--- src/rtl/uart_pkg.sv ---
// uart_pkg: shared parity modes, FSM state encodings and baud divisor helper
package uart_pkg;
  localparam int PAR_NONE = 0;
  localparam int PAR_ODD  = 1;
  localparam int PAR_EVEN = 2;

  typedef enum logic [2:0] {TX_IDLE, TX_START, TX_DATA, TX_PAR, TX_STOP} tx_state_e;
  typedef enum logic [2:0] {RX_IDLE, RX_START, RX_DATA, RX_PAR, RX_STOP, RX_BREAK} rx_state_e;

  function automatic int calc_div(input int clk_hz, input int baud);
    return (clk_hz + 8 * baud) / (16 * baud);
  endfunction
endpackage

--- src/rtl/uart_fifo.sv ---
// uart_fifo: synchronous FIFO with wrap-around pointers carrying an extra lap bit
module uart_fifo #(
  parameter int WIDTH = 10,
  parameter int DEPTH = 4
) (
  input  logic             clk,
  input  logic             rst_n,
  input  logic             push_i,
  input  logic [WIDTH-1:0] data_i,
  input  logic             pop_i,
  output logic [WIDTH-1:0] data_o,
  output logic             empty_o,
  output logic             full_o
);
  localparam int AW = $clog2(DEPTH);
  logic [AW:0] wp_q, rp_q;
  logic [WIDTH-1:0] mem_q [DEPTH];
  logic do_push, do_pop;
  assign empty_o = wp_q == rp_q;
  assign full_o  = (wp_q[AW] != rp_q[AW]) && (wp_q[AW-1:0] == rp_q[AW-1:0]);
  assign do_push = push_i && (!full_o || pop_i);
  assign do_pop  = pop_i && !empty_o;
  assign data_o  = mem_q[rp_q[AW-1:0]];
  // pointer advance; a push into a full FIFO is allowed when the head leaves the same cycle
  always_ff @(posedge clk or negedge rst_n) begin
    if (!rst_n) begin
      wp_q <= '0;
      rp_q <= '0;
    end else begin
      wp_q <= wp_q + (AW+1)'(do_push);
      rp_q <= rp_q + (AW+1)'(do_pop);
    end
  end
  // storage write
  always_ff @(posedge clk) begin
    if (do_push) mem_q[wp_q[AW-1:0]] <= data_i;
  end
endmodule

--- src/rtl/uart_xcvr.sv ---
// uart_xcvr: full-duplex UART, 16x oversampled receiver feeding a small FIFO
module uart_xcvr
  import uart_pkg::*;
#(
  parameter int CLK_HZ    = 25000000,
  parameter int BAUD      = 115200,
  parameter int DATA_BITS = 8,
  parameter int PARITY    = 0,
  parameter int STOP_BITS = 1,
  parameter int RX_DEPTH  = 4
) (
  input  logic                 clk,
  input  logic                 rst_n,
  input  logic [DATA_BITS-1:0] tx_data,
  input  logic                 tx_valid,
  output logic                 tx_ready,
  output logic [DATA_BITS-1:0] rx_data,
  output logic                 rx_valid,
  input  logic                 rx_ready,
  output logic                 rx_frame_err,
  output logic                 rx_parity_err,
  output logic                 rx_overrun,
  input  logic                 uart_rx,
  output logic                 uart_tx
);
  localparam int DIV = calc_div(CLK_HZ, BAUD);
  localparam int DW  = $clog2(DIV + 1);
  localparam int EW  = DATA_BITS + 2;

  tx_state_e tx_st_q, tx_st_d;
  logic [DW-1:0] tx_div_q, tx_div_d;
  logic [3:0] tx_tck_q, tx_tck_d;
  logic [2:0] tx_bit_q, tx_bit_d;
  logic [DATA_BITS-1:0] tx_sh_q, tx_sh_d;
  logic tx_par_q, tx_par_d, tx_en_q, tx_tick, tx_end;

  assign tx_ready = (tx_st_q == TX_IDLE) && tx_en_q;
  assign tx_tick  = tx_div_q == DW'(DIV - 1);
  assign tx_end   = tx_tick && (tx_tck_q == 4'd15);
  assign uart_tx  = tx_st_q == TX_START ? 1'b0 : tx_st_q == TX_DATA ? tx_sh_q[0] :
                    tx_st_q == TX_PAR ? tx_par_q : 1'b1;

  // TX next state: counters idle at zero so every frame starts a fresh bit period
  always_comb begin
    tx_st_d  = tx_st_q;
    tx_div_d = tx_tick ? '0 : tx_div_q + 1'b1;
    tx_tck_d = tx_tck_q + {3'd0, tx_tick};
    tx_bit_d = tx_bit_q;
    tx_sh_d  = tx_sh_q;
    tx_par_d = tx_par_q;
    case (tx_st_q)
      TX_IDLE: begin
        tx_div_d = '0;
        tx_tck_d = '0;
        if (tx_valid && tx_ready) begin
          tx_st_d  = TX_START;
          tx_sh_d  = tx_data;
          tx_par_d = (^tx_data) ^ (PARITY == PAR_ODD);
        end
      end
      TX_START: if (tx_end) begin
        tx_st_d  = TX_DATA;
        tx_bit_d = '0;
      end
      TX_DATA: if (tx_end) begin
        tx_sh_d  = tx_sh_q >> 1;
        tx_bit_d = tx_bit_q + 3'd1;
        if (tx_bit_q == 3'(DATA_BITS - 1)) begin
          tx_st_d  = PARITY == PAR_NONE ? TX_STOP : TX_PAR;
          tx_bit_d = '0;
        end
      end
      TX_PAR: if (tx_end) tx_st_d = TX_STOP;
      TX_STOP: if (tx_end) begin
        tx_bit_d = tx_bit_q + 3'd1;
        if (tx_bit_q == 3'(STOP_BITS - 1)) tx_st_d = TX_IDLE;
      end
      default: tx_st_d = TX_IDLE;
    endcase
  end

  // TX state register; tx_en_q holds off tx_ready until the first clock after reset
  always_ff @(posedge clk or negedge rst_n) begin
    if (!rst_n) begin
      tx_st_q  <= TX_IDLE;
      tx_div_q <= '0;
      tx_tck_q <= '0;
      tx_bit_q <= '0;
      tx_sh_q  <= '0;
      tx_par_q <= 1'b0;
      tx_en_q  <= 1'b0;
    end else begin
      tx_st_q  <= tx_st_d;
      tx_div_q <= tx_div_d;
      tx_tck_q <= tx_tck_d;
      tx_bit_q <= tx_bit_d;
      tx_sh_q  <= tx_sh_d;
      tx_par_q <= tx_par_d;
      tx_en_q  <= 1'b1;
    end
  end

  rx_state_e rx_st_q, rx_st_d;
  logic [DW-1:0] rx_div_q, rx_div_d;
  logic [3:0] rx_tck_q, rx_tck_d;
  logic [2:0] rx_bit_q, rx_bit_d;
  logic [DATA_BITS-1:0] rx_sh_q, rx_sh_d;
  logic rx_perr_q, rx_perr_d, sync1_q, sync2_q, ovr_q;
  logic rx_tick, rx_samp, rx_push, rx_pop, fifo_full, fifo_empty;
  logic [EW-1:0] fifo_out;

  assign rx_tick = rx_div_q == DW'(DIV - 1);
  assign rx_samp = rx_tick && (rx_tck_q == 4'd15);
  assign rx_pop  = rx_valid && rx_ready;
  assign rx_valid = !fifo_empty;
  assign {rx_data, rx_frame_err, rx_parity_err} = fifo_out;
  assign rx_overrun = ovr_q;

  // RX next state: tick count re-zeroed at the start mid-point so later samples land mid-bit
  always_comb begin
    rx_st_d   = rx_st_q;
    rx_div_d  = rx_tick ? '0 : rx_div_q + 1'b1;
    rx_tck_d  = rx_tck_q + {3'd0, rx_tick};
    rx_bit_d  = rx_bit_q;
    rx_sh_d   = rx_sh_q;
    rx_perr_d = rx_perr_q;
    rx_push   = 1'b0;
    case (rx_st_q)
      RX_IDLE: begin
        rx_div_d = '0;
        rx_tck_d = '0;
        if (!sync2_q) rx_st_d = RX_START;
      end
      RX_START: if (rx_tick && rx_tck_q == 4'd7) begin
        rx_tck_d  = '0;
        rx_bit_d  = '0;
        rx_perr_d = 1'b0;
        rx_st_d   = sync2_q ? RX_IDLE : RX_DATA;
      end
      RX_DATA: if (rx_samp) begin
        rx_sh_d  = {sync2_q, rx_sh_q[DATA_BITS-1:1]};
        rx_bit_d = rx_bit_q + 3'd1;
        if (rx_bit_q == 3'(DATA_BITS - 1)) rx_st_d = PARITY == PAR_NONE ? RX_STOP : RX_PAR;
      end
      RX_PAR: if (rx_samp) begin
        rx_perr_d = sync2_q ^ (^rx_sh_q) ^ (PARITY == PAR_ODD);
        rx_st_d   = RX_STOP;
      end
      RX_STOP: if (rx_samp) begin
        rx_push = 1'b1;
        rx_st_d = sync2_q ? RX_IDLE : RX_BREAK;
      end
      RX_BREAK: begin
        rx_div_d = '0;
        rx_tck_d = '0;
        if (sync2_q) rx_st_d = RX_IDLE;
      end
      default: rx_st_d = RX_IDLE;
    endcase
  end

  // RX state, input synchroniser and overrun pulse
  always_ff @(posedge clk or negedge rst_n) begin
    if (!rst_n) begin
      rx_st_q   <= RX_IDLE;
      rx_div_q  <= '0;
      rx_tck_q  <= '0;
      rx_bit_q  <= '0;
      rx_sh_q   <= '0;
      rx_perr_q <= 1'b0;
      sync1_q   <= 1'b1;
      sync2_q   <= 1'b1;
      ovr_q     <= 1'b0;
    end else begin
      rx_st_q   <= rx_st_d;
      rx_div_q  <= rx_div_d;
      rx_tck_q  <= rx_tck_d;
      rx_bit_q  <= rx_bit_d;
      rx_sh_q   <= rx_sh_d;
      rx_perr_q <= rx_perr_d;
      sync1_q   <= uart_rx;
      sync2_q   <= sync1_q;
      ovr_q     <= rx_push && fifo_full && !rx_pop;
    end
  end

  uart_fifo #(.WIDTH(EW), .DEPTH(RX_DEPTH)) u_fifo (
    .clk     (clk),
    .rst_n   (rst_n),
    .push_i  (rx_push),
    .data_i  ({rx_sh_q, !sync2_q, rx_perr_q}),
    .pop_i   (rx_pop),
    .data_o  (fifo_out),
    .empty_o (fifo_empty),
    .full_o  (fifo_full)
  );
endmodule

--- config.mk ---
export PLATFORM = ihp-sg13g2
export DESIGN_NAME = uart_xcvr
export DESIGN_NICKNAME = d
export VERILOG_FILES = /design/src/rtl/uart_pkg.sv /design/src/rtl/uart_fifo.sv /design/src/rtl/uart_xcvr.sv
export SDC_FILE = /design/constraint.sdc
export NUM_CORES = 1
export LEC_CHECK = 0
export BUFFER_PORTS_ARGS = -buffer_cell sg13g2_buf_2
export CELL_PAD_IN_SITES_DETAIL_PLACEMENT = 1
export CELL_PAD_IN_SITES_GLOBAL_PLACEMENT = 1
export CORE_ASPECT_RATIO = 0.75
export CORE_UTILIZATION = 48
export DETAILED_ROUTE_END_ITERATION = 10
export GPL_TIMING_DRIVEN = 1
export PLACE_DENSITY = 0.86
export SYNTH_ARGS = -nofsm -noshare
export SYNTH_HDL_FRONTEND = slang
export SYNTH_SLANG_ARGS = --single-unit
--- constraint.sdc ---
create_clock -name clk -period 1.5 [get_ports clk]
set_clock_uncertainty 0.05 [all_clocks]
set_input_delay 0.225 -clock clk [delete_from_list [all_inputs] [get_ports clk]]
set_output_delay 0.225 -clock clk [all_outputs]
set_load 0.1 [all_outputs]
==> impl_metrics.tcl, run 1 <==
set metrics [dict create \
    finalCritPeriodShare_pct 96.02 \
    die_h_um 149.4 \
    cts_made_buffers 17 \
    seqPwrFrac_pct 58.8 \
    totalWireLength_um 13600 \
    place_congestion 0.4967 \
    rows 29 \
    vias 2978 \
    area_growth_pct 17.06 \
    grt_overflow 0 \
    maxSlewHeadroom_pct 83.82 \
    cts.clk_slew.worst_paths_ns 0.03 \
    crit_chain "buf_4, buf_8, mux4_1, buf_4" \
    coreArea_um2 16680 \
    maxSlewViolCount 0 \
    timing.rr.start "rx_div_q[0]" \
    finalCriticalPeriod_ns 1.440 \
    synth_compound_area_share_pct 3.312 \
    worst_hold_startpoint "tx_data[7]" \
    cp_num_buf_inv 3 \
    fill_cells 970 \
    syn_inst 388 \
    setup_viol 0 \
    cts_root_buf "buf_8" \
    antenna_left 0 \
    pwr-share-comb_pct 6.0 \
    wire_per_inst_um 28.63 \
    synth-xor-area-share_pct 6.756 \
    outcome "finished, violations left" \
    rsz0062_at_grt "yes" \
    drt_pass1_iterations 4 \
    path_max_fanout 8 \
    dp_hpwl_um 9775 \
    layout_setup_ws_ns 0.05970 \
    dieArea_um2 28030 \
    max-vdd-ir-drop_mv 6.636 \
    drv_fanout 1 \
    vias_per_cell 6.269 \
    tightestPinTransition_ns 0.4057 \
    nNetsFinal 490 \
    cts_tree "built" \
    power_density_nw_per_um2 679.5 \
    syn_area_per_cell_um2 21.60 \
    p_switching_uw 1110 \
    critPathCaptureType "output port" \
    stdcell_count 475 \
    fp.dieW_um 187.6 \
    p_leak_uw 0.4516 \
    hold_ws_ns 0.1106 \
    swShare_pct 16.66 \
    synth-seq-area-share_pct 56.13 \
    grt_start_max_net_pins 17 \
    min_path_type "in -> reg" \
    dpl.cell_count 453 \
    max_freq_mhz 694.3 \
    maxCapViolCount 0 \
    io_buffer_count 26 \
    io_pins 27 \
    cpMaxStageDelayCell "mux4_1" \
    start_util_pct 50.23 \
    drcViolationCount 0 \
    p_int_uw 5554 \
    tap-cell-count 0 \
    drt_iter0_markers 194 \
    synthSimpleGateAreaFrac_pct 11.50 \
    grt_pass1_vias 3282 \
    pwr-share-clk_pct 35.1 \
    final_hold_viol_count 0 \
    start_kind "flip-flop" \
    critical_path_required_ns 1.22 \
    drive_gt1_share_pct 13.26 \
    antenna_found_initial 0 \
    grt_usage_pct 6.943 \
    num_antenna_cells 0 \
    muxShareOfSynthArea_pct 18.19 \
    synthDistinctLibCells 31 \
    stdcell_area_um2 9809 \
    criticalPathCategory "reg -> out" \
    setup_tns_ns 0 \
    synth_area_um2 8379 \
    violations "max-fanout violations" \
    synth-warning-count 1 \
    cts_htree_levels 4 \
    dpl_cell_area_um2 8889 \
    synth-seq-cells 96 \
    clock-sinks 96 \
    path_common_cell "buf_4" \
    critPathArrivalTime_ns 1.17 \
    slowest_delay_ns 0.23 \
    synth_comb_area_leader "multiplexers" \
    crit_family "buffers and inverters" \
    clk_path_buf_depth 2 \
    crit_path_start "u_fifo.rp_q[0]" \
    clkLatencyLatePin_ns 0.30 \
    grt_pass1_wl_um 22000 \
    post-place-ws_ns 0.04812 \
]
==> state kept, by name, summed over array words and instances (netlist names), 3 cells and up <==
name          count
u_fifo.rp_q       3
tx_st_q           3
rx_tck_q          4
tx_bit_q          3
rx_sh_q           8
u_fifo.mem_q     40
u_fifo.wp_q       3
rx_div_q          4
tx_div_q          4
rx_st_q           3
tx_sh_q           8
tx_tck_q          4
rx_bit_q          3
==> path summary, 6_finish.rpt <==
kind	endpoint	slack, ns	depth (start not counted)
worst max-delay path	rx_data[4]	0.06	4
worst min-delay path	tx_sh_q[7]	0.11	3
worst max register to register	u_fifo.mem_q[3][6]	0.08	7
worst min register to register	sync2_q	0.14	0
max in group asynchronous	rx_tck_q[1]	0.86	3
min in group asynchronous	tx_div_q[1]	0.13	1
==> cells in the final DEF, fill, tap and decap left out, types with 11 or more instances in the layout <==
cell,n
a21oi_1,16
xor2_1,13
mux2_1,63
o21ai_1,11
nor2_1,19
buf_16,16
buf_2,23
tiehi,41
xnor2_1,26
buf_1,24
dfrbpq_1,96
nor3_1,12
buf_4,15
nand2_1,15
==> per-stage QoR <==
step	power [uW]	utilization, %
after floorplan	4203	-
after global placement	4292	53.29
after detailed placement	4323	53.29
after CTS	6704	58.22
after global routing	6882	58.81
final	6665	58.81
==> cells in the mapped netlist <==
master / count / area share, %
xor2_1: 13 / 2.3
and3_1: 4 / 0.61
buf_1: 26 / 2.3
nand2_2: 1 / 0.13
nand2b_2: 1 / 0.17
or2_1: 2 / 0.22
a22oi_1: 3 / 0.39
nor4_2: 1 / 0.26
and2_1: 8 / 0.87
nor3_1: 13 / 1.4
nand3b_1: 1 / 0.15
nand4_1: 10 / 1.3
nor4_1: 2 / 0.26
nand2b_1: 6 / 0.65
buf_2: 4 / 0.43
inv_1: 10 / 0.65
nor2_1: 20 / 1.7
tiehi: 1 / 0.087
a21oi_1: 16 / 1.7
o21ai_1: 11 / 1.2
xnor2_1: 26 / 4.5
nand2_1: 15 / 1.3
mux4_1: 10 / 4.5
mux2_1: 63 / 14
and4_1: 1 / 0.17
dfrbpq_1: 96 / 56
nor2b_1: 8 / 0.87
or4_1: 1 / 0.17
buf_4: 4 / 0.69
nand3_1: 10 / 1.1
or3_1: 1 / 0.15
==> area by class of cell <==
class / instances / area, um2 / share of cell area, %
repair buffers: 64 / 640.5 / 6.530
inverters: 10 / 54.43 / 0.5549
tie cells: 41 / 297.6 / 3.034
multi-input cells: 247 / 3364 / 34.30
clock buffers: 17 / 749.3 / 7.640
flip-flops and latches: 96 / 4703 / 47.95
==> kinds of logic after synthesis <==
kind of cell | Yosys count
simple gates | 105
flops | 96
mux | 73
buf+inv | 44
xor+xnor | 39
compound gates | 30
other cells | 1
==> timing repair <==
action                                  in CTS  in global routing
resized for setup                           11                  9
cloned                                       0                  0
pin swaps                                    0                  3
endpoints found under the setup margin       6                 54
setup buffers                                0                  4
endpoints found under the hold margin        1                  0
hold buffers                                 1                  0
==> per-layer routing <==
metal	share of wire, %	wire (um)	vias up	global-route usage [%]
Metal5	0.10	14	-	0
Metal4	1.5	206	2	0
Metal3	44	6046	49	11.27
Metal2	54	7331	1366	17.29
Metal1	-	-	1561	-
==> worst reg2reg max path, stage by stage, from the launching register on <==
cell	delay [ns]
dfrbpq_1	0.23
nand2_2	0.12
nor4_2	0.16
buf_2	0.13
and2_1	0.12
nand4_1	0.17
buf_4	0.17
mux2_1	0.15
==> power groups by stage <==
stage	combinational, uW	clock [uW]	sequential, uW
3_5_place_dp	376	0	3950
2_1_floorplan	306	0	3900
4_1_cts	392	2390	3920
6_report	401	2340	3920
5_1_grt	451	2480	3950
3_3_place_gp	358	0	3930
No activity file was read; power rests on OpenSTA's default activity.
==> run 2: changes to the inputs <==
--- a/config.mk
+++ b/config.mk
@@ -9,10 +9,10 @@
 export CELL_PAD_IN_SITES_DETAIL_PLACEMENT = 1
 export CELL_PAD_IN_SITES_GLOBAL_PLACEMENT = 1
 export CORE_ASPECT_RATIO = 0.75
-export CORE_UTILIZATION = 48
+export CORE_UTILIZATION = 51
 export DETAILED_ROUTE_END_ITERATION = 10
 export GPL_TIMING_DRIVEN = 1
-export PLACE_DENSITY = 0.86
+export PLACE_DENSITY = 0.9
 export SYNTH_ARGS = -nofsm -noshare
 export SYNTH_HDL_FRONTEND = slang
 export SYNTH_SLANG_ARGS = --single-unit
==> run 2 against run 1 <==
  * The flow finishes with violations (max-fanout violations, negative setup slack)
  * Worst setup slack lost 0.11 ns
  * Core utilization grew 4.3 points
  * Register-to-register slack lost 0.13 ns
  * Final cell count grew 1.9%
  * Via count grew 3.6%
  * Maximum frequency shrank 7.1%
  * Die area shrank 4.7%
  * Sequential power is essentially flat
  * Hold slack lost 0.0092 ns
  * Critical path depth grew 3
  * Highest routed layer is now Metal4
==> impl_metrics.tcl, run 2 (synthesis results as in run 1) <==
set metrics [dict create \
    grt_start_max_net_pins 17 \
    cts_root_buf "buf_8" \
    max-vdd-ir-drop_mv 7.652 \
    drt-metal2-wl_um 8119 \
    setup_viol 10 \
    critPathArrivalTime_ns 1.67 \
    num_antenna_cells 0 \
    layout_commonest_cell "dfrbpq_1" \
    maxCapViolCount 0 \
    start_util_pct 53.72 \
    dr_wl_metal3_um 6255 \
    power_density_nw_per_um2 680.2 \
    layout_setup_ws_ns -0.05116 \
    drcViolationCount 0 \
    r2r_cells 7 \
    tap-cell-count 0 \
    grt_pass1_wl_um 23420 \
    io_buffer_count 26 \
    cts_tree "built" \
    dpl_cell_area_um2 8891 \
    critPathCaptureType "flip-flop" \
    drive_gt1_share_pct 13.22 \
    maxSlewHeadroom_pct 82.31 \
    grt_pass1_vias 3359 \
    cts.clk_slew.worst_paths_ns 0.03 \
    grt_usage_pct 7.718 \
    drt_iter0_markers 265 \
    clock-sinks 96 \
    cts_made_buffers 17 \
    dp_hpwl_um 10130 \
    crit_cells 7 \
    wire_per_inst_um 30.24 \
    crit_chain "nand2b_2, nor4_2, buf_2, nand4_1, nor2_2, buf_4, mux2_1" \
    fill_cells 884 \
    antenna_found_initial 0 \
    totalWireLength_um 14640 \
    largest_register_ffs 40 \
    min_path_type "in -> reg" \
    clk_path_buf_depth 2 \
    finalCoreUtilization_pct 63.13 \
    p_leak_uw 0.3784 \
    maxSlewViolCount 0 \
    crit_path_start "rx_div_q[1]" \
    r2r_slack_ns -0.05 \
    metal4_length_um 261 \
    setup_tns_ns -0.2839 \
    cts_htree_levels 4 \
    layout_common_cells "dfrbpq_1 (96), mux2_1 (63), tiehi (41)" \
    vias 3086 \
    drt_pass1_iterations 5 \
    clkLatencyLatePin_ns 0.30 \
    start_kind "flip-flop" \
    dieArea_um2 26720 \
    endpoint "u_fifo.mem_q[1][9]" \
    outcome "finished, violations left" \
    criticalPathCategory "reg -> reg" \
    rows 28 \
    coreArea_um2 15600 \
    finalCriticalPeriod_ns 1.551 \
    path_max_fanout 5 \
    place_congestion 0.4954 \
    nNetsFinal 499 \
    area_growth_pct 17.52 \
    fp.dieW_um 183.0 \
    tightestPinTransition_ns 0.4434 \
    crit_family "simple AND/OR/NAND/NOR gates" \
    vias_per_cell 6.376 \
    slowest_delay_ns 0.21 \
    worstReg2RegEnd "u_fifo.mem_q[1][9]" \
    io_pins 27 \
    rsz0062_at_grt "yes" \
    finalCritPeriodShare_pct 103.4 \
    stdcell_area_um2 9847 \
    max_freq_mhz 644.7 \
    critical_path_required_ns 1.62 \
    grt_overflow 0 \
    drv_fanout 1 \
    timing.rr.start "rx_div_q[1]" \
    antenna_left 0 \
    die_h_um 146.0 \
    final_hold_viol_count 0 \
    cpMaxStageDelayCell "dfrbpq_1" \
    worstHoldPathCells 3 \
    violations "max-fanout violations, negative setup slack" \
    cp_num_buf_inv 2 \
]
[run 2: worst min path at each step]
stage | startpoint | end | slack (ns)
floorplan | sync1_q | sync2_q | 0.13
global placement | sync1_q | sync2_q | 0.14
detailed placement | sync1_q | sync2_q | 0.14
CTS | tx_data[7] | tx_sh_q[7] | 0.09
global route | tx_data[7] | tx_sh_q[7] | 0.12
finish | tx_data[7] | tx_sh_q[7] | 0.10
[run 2: metrics by stage]
| stage | worst slack, ns | hold WS, ns | std cells | power, uW |
|---|---|---|---|---|
| after floorplan | -0.09831 | 0.1336 | 428 | 4203 |
| after global placement | 0.08347 | 0.1365 | 456 | 4291 |
| after detailed placement | -0.03763 | 0.1380 | 456 | 4333 |
| after CTS | 0.005355 | 0.08835 | 476 | 6698 |
| after global routing | -0.1151 | 0.1222 | 484 | 6912 |
| final | -0.05116 | 0.1014 | 484 | 6697 |
[run 2: layout make-up]
type	instances	area (um2)	share of cell area, %
clock buffer	17	749.3	7.610
sequential	96	4703	47.76
timing repair buffer	73	687.7	6.984
inverter	10	54.43	0.5528
multi-input combinational	247	3355	34.07
tie	41	297.6	3.022
[run 2: routing by layer]
| metal | GRT usage [%] | part of all wire, % | vias up |
|---|---|---|---|
| Metal1 | - | - | 1577 |
| Metal2 | 19.78 | 55 | 1459 |
| Metal5 | 0 | 0 | - |
| Metal3 | 11.89 | 43 | 50 |
| Metal4 | 0.08386 | 1.8 | 0 |
[run 2: power breakdown]
group	switching (uW)	total, uW	internal [uW]
registers	154	3930	3770
clock network	751	2350	1600
logic	230	423	193
total	1130	6700	5560
[run 2: timing repair]
item	in CTS	in global routing
resized for setup	12	15
setup endpoints to repair	34	59
setup buffers	2	8
hold endpoints to repair	1	0
hold buffers	1	0
pin swaps	2	5
[run 2: worst reg2reg max path, stage by stage (launching register included)]
cell and delay, ns:
dfrbpq_1 0.21, nand2b_2 0.16, nor4_2 0.17, buf_2 0.14, nand4_1 0.21, nor2_2 0.15, buf_4 0.15, mux2_1 0.19
